`config.mk`:
```
export PLATFORM = ihp-sg13g2
export DESIGN_NAME = serial_chan_mux
export DESIGN_NICKNAME = d
export VERILOG_FILES = /design/src/rtl/serial_chan_mux_pkg.sv /design/src/rtl/serial_chan_mux_fifo.sv /design/src/rtl/serial_chan_mux.sv
export SDC_FILE = /design/constraint.sdc
export NUM_CORES = 2
export LEC_CHECK = 0
export ABC_AREA = 0
export BUFFER_PORTS_ARGS = -buffer_cell sg13g2_buf_2
export CAP_MARGIN = 20
export CORE_ASPECT_RATIO = 1.5
export CORE_MARGIN = 20
export CORE_UTILIZATION = 28
export DETAILED_ROUTE_END_ITERATION = 6
export HOLD_SLACK_MARGIN = 0.1
export SLEW_MARGIN = 20
export SYNTH_ARGS = -nofsm -noshare
export SYNTH_HDL_FRONTEND = slang
export SYNTH_SLANG_ARGS = --single-unit
export TNS_END_PERCENT = 1
```
`constraint.sdc`:
```
create_clock -name sys_clk_pin -period 2 [get_ports sys_clk_pin]
set_input_delay 0.2 -clock sys_clk_pin [delete_from_list [all_inputs] [get_ports sys_clk_pin]]
set_output_delay 0.2 -clock sys_clk_pin [all_outputs]
set_load 0.05 [all_outputs]
```
`src/rtl/serial_chan_mux_pkg.sv`:
```
// Shared definitions for the serial channel multiplexer: header layout, FSM states and
// the header builder.
package serial_chan_mux_pkg;

    localparam int unsigned HDR_LEN_LSB  = 0;
    localparam int unsigned HDR_LEN_W    = 8;
    localparam int unsigned HDR_CHAN_LSB = 8;
    localparam int unsigned HDR_CHAN_W   = 8;
    localparam int unsigned HDR_PAD_LSB  = 16;
    localparam int unsigned MAX_LEN      = 256;

    typedef enum logic [1:0] {T_IDLE, T_HDR, T_PAY} tx_state_t;
    typedef enum logic [1:0] {R_HDR, R_PAY, R_DROP} rx_state_t;

    // Length is carried as len-1 so that a full 256-word burst fits in eight bits.
    function automatic logic [15:0] mk_header(input logic [7:0] chan, input logic [8:0] len);
        return {chan, 8'(len - 9'd1)};
    endfunction

endpackage

```
`src/rtl/serial_chan_mux_fifo.sv`:
```
// Synchronous FIFO with occupancy count; full/empty status derive only from the
// registered count.
module msg_fifo #(
    parameter int unsigned WIDTH = 32,
    parameter int unsigned DEPTH = 16
) (
    input  logic                     clk,
    input  logic                     rst_n,
    input  logic                     push,
    input  logic [WIDTH-1:0]         push_data,
    input  logic                     pop,
    output logic [WIDTH-1:0]         head,
    output logic [$clog2(DEPTH):0]   count,
    output logic                     full
);
    localparam int unsigned AW   = $clog2(DEPTH);
    localparam int unsigned CNTW = AW + 1;

    logic [WIDTH-1:0] mem [DEPTH];
    logic [AW-1:0]    wptr;
    logic [AW-1:0]    rptr;
    logic             do_push;
    logic             do_pop;

    // A push on full is refused even if a pop happens in the same cycle.
    assign full    = (count == CNTW'(DEPTH));
    assign do_push = push & ~full;
    assign do_pop  = pop & (count != '0);
    assign head    = mem[rptr];

    always_ff @(posedge clk) begin
        if (do_push) begin
            mem[wptr] <= push_data;
        end
    end

    always_ff @(posedge clk) begin
        if (!rst_n) begin
            wptr  <= '0;
            rptr  <= '0;
            count <= '0;
        end else begin
            if (do_push) wptr <= wptr + AW'(1);
            if (do_pop)  rptr <= rptr + AW'(1);
            case ({do_push, do_pop})
                2'b10:   count <= count + CNTW'(1);
                2'b01:   count <= count - CNTW'(1);
                default: count <= count;
            endcase
        end
    end

endmodule

```
`src/rtl/serial_chan_mux.sv`:
```
// Multiplexes NCHAN virtual channels onto one framed word pipe: round-robin TX bursts out,
// header-parsed RX bursts demultiplexed into per-channel FIFOs.
module serial_chan_mux
    import serial_chan_mux_pkg::*;
#(
    parameter int unsigned WIDTH     = 32,
    parameter int unsigned NCHAN     = 4,
    parameter int unsigned DEPTH     = 16,
    parameter int unsigned MAX_BURST = 8
) (
    input  logic                     sys_clk_pin,
    input  logic                     sys_rst_pin,
    output logic [WIDTH-1:0]         msg_out_get,
    output logic                     RDY_msg_out_get,
    input  logic                     EN_msg_out_get,
    input  logic [WIDTH-1:0]         msg_in_put,
    output logic                     RDY_msg_in_put,
    input  logic                     EN_msg_in_put,
    input  logic [NCHAN*WIDTH-1:0]   chan_tx_put,
    output logic [NCHAN-1:0]         RDY_chan_tx_put,
    input  logic [NCHAN-1:0]         EN_chan_tx_put,
    output logic [NCHAN*WIDTH-1:0]   chan_rx_get,
    output logic [NCHAN-1:0]         RDY_chan_rx_get,
    input  logic [NCHAN-1:0]         EN_chan_rx_get,
    output logic [15:0]              drop_count
);
    localparam int unsigned CHW   = (NCHAN > 1) ? $clog2(NCHAN) : 1;
    localparam int unsigned CNTW  = $clog2(DEPTH) + 1;
    localparam int unsigned LEN_W = $clog2(MAX_LEN) + 1;

    logic             live;
    logic [WIDTH-1:0] tx_head [NCHAN];
    logic [WIDTH-1:0] rx_head [NCHAN];
    logic [CNTW-1:0]  tx_cnt  [NCHAN];
    logic [CNTW-1:0]  rx_cnt  [NCHAN];
    logic [NCHAN-1:0] tx_full, rx_full, tx_push, tx_pop, rx_push, rx_pop;

    tx_state_t        tx_state;
    logic [CHW-1:0]   tx_chan, rr_ptr, scan_chan;
    logic [LEN_W-1:0] tx_len, tx_rem, scan_len;
    logic             scan_found, tx_take;

    rx_state_t        rx_state;
    logic [CHW-1:0]   rx_chan;
    logic [LEN_W-1:0] rx_rem, hdr_len;
    logic [7:0]       hdr_chan;
    logic             hdr_bad, rx_take;

    // Holds every RDY low for as long as reset is sampled asserted.
    always_ff @(posedge sys_clk_pin) begin
        live <= sys_rst_pin;
    end

    for (genvar i = 0; i < NCHAN; i++) begin : g_chan
        assign tx_push[i] = EN_chan_tx_put[i] & RDY_chan_tx_put[i];
        assign tx_pop[i]  = tx_take & (tx_state == T_PAY) & (tx_chan == CHW'(i));
        assign rx_push[i] = rx_take & (rx_state == R_PAY) & (rx_chan == CHW'(i));
        assign rx_pop[i]  = EN_chan_rx_get[i] & RDY_chan_rx_get[i];

        assign RDY_chan_tx_put[i]              = live & ~tx_full[i];
        assign RDY_chan_rx_get[i]              = live & (rx_cnt[i] != '0);
        assign chan_rx_get[i*WIDTH +: WIDTH]   = rx_head[i];

        msg_fifo #(.WIDTH(WIDTH), .DEPTH(DEPTH)) u_tx_fifo (
            .clk       (sys_clk_pin),
            .rst_n     (sys_rst_pin),
            .push      (tx_push[i]),
            .push_data (chan_tx_put[i*WIDTH +: WIDTH]),
            .pop       (tx_pop[i]),
            .head      (tx_head[i]),
            .count     (tx_cnt[i]),
            .full      (tx_full[i])
        );

        msg_fifo #(.WIDTH(WIDTH), .DEPTH(DEPTH)) u_rx_fifo (
            .clk       (sys_clk_pin),
            .rst_n     (sys_rst_pin),
            .push      (rx_push[i]),
            .push_data (msg_in_put),
            .pop       (rx_pop[i]),
            .head      (rx_head[i]),
            .count     (rx_cnt[i]),
            .full      (rx_full[i])
        );
    end

    function automatic logic [CHW-1:0] rr_idx(input logic [CHW-1:0] base, input int unsigned off);
        int unsigned s;
        s = 32'(base) + off;
        if (s >= NCHAN) s = s - NCHAN;
        return CHW'(s);
    endfunction

    // First non-empty channel at or after rr_ptr, wrapping.
    always_comb begin
        scan_found = 1'b0;
        scan_chan  = '0;
        for (int unsigned i = 0; i < NCHAN; i++) begin
            if (!scan_found && tx_cnt[rr_idx(rr_ptr, i)] != '0) begin
                scan_found = 1'b1;
                scan_chan  = rr_idx(rr_ptr, i);
            end
        end
        if (32'(tx_cnt[scan_chan]) > MAX_BURST) scan_len = LEN_W'(MAX_BURST);
        else                                    scan_len = LEN_W'(tx_cnt[scan_chan]);
    end

    assign RDY_msg_out_get = live & (tx_state != T_IDLE);
    assign tx_take         = RDY_msg_out_get & EN_msg_out_get;

    always_comb begin
        msg_out_get = '0;
        if (tx_state == T_HDR)      msg_out_get = WIDTH'(mk_header(8'(tx_chan), tx_len));
        else if (tx_state == T_PAY) msg_out_get = tx_head[tx_chan];
    end

    always_ff @(posedge sys_clk_pin) begin
        if (!sys_rst_pin) begin
            tx_state <= T_IDLE;
            tx_chan  <= '0;
            tx_len   <= '0;
            tx_rem   <= '0;
            rr_ptr   <= '0;
        end else begin
            unique case (tx_state)
                T_IDLE: if (scan_found) begin
                    tx_chan  <= scan_chan;
                    tx_len   <= scan_len;
                    tx_state <= T_HDR;
                end
                T_HDR: if (tx_take) begin
                    tx_rem   <= tx_len;
                    tx_state <= T_PAY;
                end
                T_PAY: if (tx_take) begin
                    tx_rem <= tx_rem - LEN_W'(1);
                    if (tx_rem == LEN_W'(1)) begin
                        tx_state <= T_IDLE;
                        rr_ptr   <= rr_idx(tx_chan, 1);
                    end
                end
                default: tx_state <= T_IDLE;
            endcase
        end
    end

    assign hdr_chan = msg_in_put[HDR_CHAN_LSB +: HDR_CHAN_W];
    assign hdr_len  = LEN_W'(msg_in_put[HDR_LEN_LSB +: HDR_LEN_W]) + LEN_W'(1);
    assign hdr_bad  = (32'(hdr_chan) >= NCHAN) | (msg_in_put[WIDTH-1:HDR_PAD_LSB] != '0);

    // Only payload for a live channel can stall; headers and dropped words always flow.
    assign RDY_msg_in_put = live & ((rx_state == R_PAY) ? ~rx_full[rx_chan] : 1'b1);
    assign rx_take        = RDY_msg_in_put & EN_msg_in_put;

    always_ff @(posedge sys_clk_pin) begin
        if (!sys_rst_pin) begin
            rx_state   <= R_HDR;
            rx_chan    <= '0;
            rx_rem     <= '0;
            drop_count <= '0;
        end else begin
            unique case (rx_state)
                R_HDR: if (rx_take) begin
                    rx_chan <= CHW'(hdr_chan);
                    rx_rem  <= hdr_len;
                    if (hdr_bad) begin
                        rx_state <= R_DROP;
                        if (drop_count != 16'hFFFF) drop_count <= drop_count + 16'd1;
                    end else begin
                        rx_state <= R_PAY;
                    end
                end
                R_PAY, R_DROP: if (rx_take) begin
                    rx_rem <= rx_rem - LEN_W'(1);
                    if (rx_rem == LEN_W'(1)) rx_state <= R_HDR;
                end
                default: rx_state <= R_HDR;
            endcase
        end
    end

endmodule

```
==> out/qor.txt <==
Status: finished, violations left
Failing checks: max-fanout violations, negative setup slack
Seq cells post-synth: 4281
Syn Area/Cell: 29.6 um^2
Fill cells: 76800
PD cells: 483 nW/um^2
Final Hold Viols: 0
Mapped Cells: 12300
Antenna Violating Nets Remaining: 0
Fmax: 402 MHz
Worst-path maximum fanout: 5
Core Box Area: 1290000 um^2
Top cell type's share of synthesized area: 57.9%
Max_cap viols: 0
Tap Count: 0
Core Util, Final: 34.9%
Final setup fails: 65
Post-Route WL: 788 mm
Clock Latency Late Sink: 0.57 ns
# H-tree levels: 7
Synth cell types: 44
Number of top-level pins: 358
Max-fanout violation count: 3
Kind of critical path: flop to primary output
Crit. End Element: primary output
Num rows: 367
Initial antenna violation count: 73
VDD IR max: 15.1 mV
Worst r2r src: g_chan[0].u_rx_fifo.count[3]
DRT Pass-1 Iters: 5
IO Port Bufs: 357
Cell accounting for the most synthesized area: dfrbpq_1
Period utilisation layout: 125%
Area Overhead vs Synth: 24.1%
CTS tree: done
Worst r2r dst: g_chan[0].u_rx_fifo.mem[6][19]
Final Skew: 0.0454 ns
Crit path time final: 2.49 ns
Clock Sinks: 4281
Final estimated routing congestion in global placement: 0.503
Crit path to: msg_out_get[2]
Seq/Total Area, Yosys: 57.9%
Number of CTS-inserted buffers: 701
Via count: 116000
Tightest Hold Check Type: flop to flop
Worst reg-to-reg path cell count: 10
Critical Path RT: 1.80 ns
Clock slew at reported path FFs: 0.02 ns
Initial core utilization: 28.1%
Synth area leaders: dfrbpq_1 (58%), mux2_1 (20%), mux4_1 (14%)
Hold slack: 0.307 ns
Die width: 968 um
Gr usage total: 7.07%
Worst-margin pin slew: 0.589 ns
Share of cells above drive strength 1: 13.1%
Via-per-instance ratio: 6.17
Leak Pwr: 55900 nW
GRT Residual Overflow: 0
DP HPWL: 604 mm
Number of nets in the layout: 18800
Startpoint types: flop
Cell Area, Synth: 362000 um^2
Die Y-Extent: 1.43 mm
Die area: 1390000 um^2
Dpl ws: -0.334 ns
Final Worst Setup Slack: -0.490 ns
Largest net degree at the start of global routing: 9
Starting DRT DRC Count: 6093
Slew HR: 76.5%
Most frequent cells in the layout: tiehi (4281), dfrbpq_1 (4257), mux2_1 (4042), mux4_1 (1302), buf_1 (1055)
DRC violations left: 0
Number of global-route vias before repair: 124000
Clock Tree Buf Depth: 5
Mean routed wirelength per cell: 42.0 um
First-pass GRT wire length: 1110 mm
Most common cell after layout, fill and taps aside: tiehi
Synthesis Warnings: 1
R2r setup slk: 0.03 ns
Setup repair after global routing missed its margin: yes
Pins Over Slew Limit: 0
Root buf cell: buf_16
Crit path DAT: 2.29 ns
how the worst min path moves through the flow:
stage                          start                        endpoint  slack [ns]  cells past startpoint
global placement           rx_rem[3]                       rx_rem[3]        0.29                      2
CTS                  chan_tx_put[83]  g_chan[2].u_tx_fifo.mem[6][19]        0.10                      4
detailed placement         rx_rem[3]                       rx_rem[3]        0.30                      2
global route        chan_tx_put[107]  g_chan[3].u_tx_fifo.mem[4][11]        0.10                      4
finish                     rx_rem[8]                       rx_rem[8]        0.31                      2
floorplan                sys_rst_pin                            live        0.23                      0
metrics by stage:
step	TNS [ns]	power, mW	instances	area (um^2)
3_3_place_gp	-6.57	133	17500	403000
6_report	-15.47	217	18700	449000
5_1_grt	-99.73	222	18700	449000
3_5_place_dp	-4.64	133	17500	403000
2_1_floorplan	0	129	16500	393000
4_1_cts	-86.52	217	18700	448000
Yosys cell counts:
master,count
nor2_2,3
nor3_1,39
or3_2,1
nand2_1,112
nand2b_1,25
and3_1,10
mux4_1,1302
or3_1,4
or2_1,13
a22oi_1,25
o21ai_1,56
a21oi_2,4
nor2b_1,17
a221oi_1,2
and4_1,8
inv_4,1
nand3b_1,21
nor2_1,231
tiehi,1
a21o_1,8
inv_1,48
nor4_2,9
nand3_1,83
buf_1,816
mux2_1,4045
or4_1,7
dlygate4sd2_1,1
nand2_2,7
a21oi_1,48
inv_2,2
buf_8,226
buf_16,25
dfrbpq_1,4281
buf_4,274
buf_2,193
nor2b_2,2
and2_1,49
nand4_1,23
nand2b_2,1
xor2_1,48
nor4_1,13
mux2_2,72
xnor2_1,79
nor3_2,18
registers in the layout, summed over array words and instances, names as in the netlist, named ones only:
name,flops
tx_len,4
rx_state,2
live,1
g_chan.u_rx_fifo.mem,2048
g_chan.u_tx_fifo.mem,2048
drop_count,16
rr_ptr,2
rx_rem,9
g_chan.u_rx_fifo.rptr,16
tx_rem,9
tx_chan,2
g_chan.u_rx_fifo.count,20
g_chan.u_tx_fifo.count,20
g_chan.u_tx_fifo.rptr,16
rx_chan,2
g_chan.u_tx_fifo.wptr,16
g_chan.u_rx_fifo.wptr,16
tx_state,2
per-layer routing:
layer | global-route usage [%] | wire length, um | vias to the layer above
Metal4 | 0.214 | 22500 | 39
Metal1 | - | - | 58600
Metal3 | 9.75 | 298000 | 1903
Metal2 | 19.2 | 466000 | 55000
Metal5 | 0 | 298 | -
power by group:
part | internal (mW) | total (mW) | switching [mW]
logic | 6.65 | 12.7 | 6.07
registers | 119 | 120 | 0.977
clock network | 56.2 | 84.2 | 28.0
total | 182 | 217 | 35.0
logic make-up (layout without fill, tap and decap cells):
group,after synthesis,in the layout,synth area share [%]
buffers and inverters,1586,3758,5.09
DFF,4281,4281,57.9
muxes,5419,5419,34.4
and+or+nand+nor,696,696,1.73
other,1,4313,0.00200
xor gates and xnor gates,127,127,0.509
AOI/OAI and AO/OA,143,143,0.388
critical path: stages, from the launching register on:
cell	delay [ns]
dfrbpq_1	0.22
buf_8	0.12
buf_1	0.19
mux4_1	0.28
mux4_1	0.28
a22oi_1	0.15
nand2_1	0.10
a22oi_1	0.23
inv_2	0.10
buf_8	0.11
repair_timing:
item                                    CTS  global route
pin swaps                                21            19
hold buffers                            367             6
setup buffers                             5             5
gates resized for setup                 594           110
endpoints found under the hold margin  3773             7
setup endpoints to repair               225           501
cell type report:
type                       instances  area (um^2)  area share, %
antenna                           32          174         0.0388
clock buffer                     773        35100           7.80
sequential                      4281       210000           46.7
multi-input combinational       6385       134000           29.8
clock inverter                     3         23.6        0.00525
inverter                          51          299         0.0666
tie                             4281        31100           6.91
timing repair buffer            2931        38900           8.65
Power figures use the tool's default switching activity.
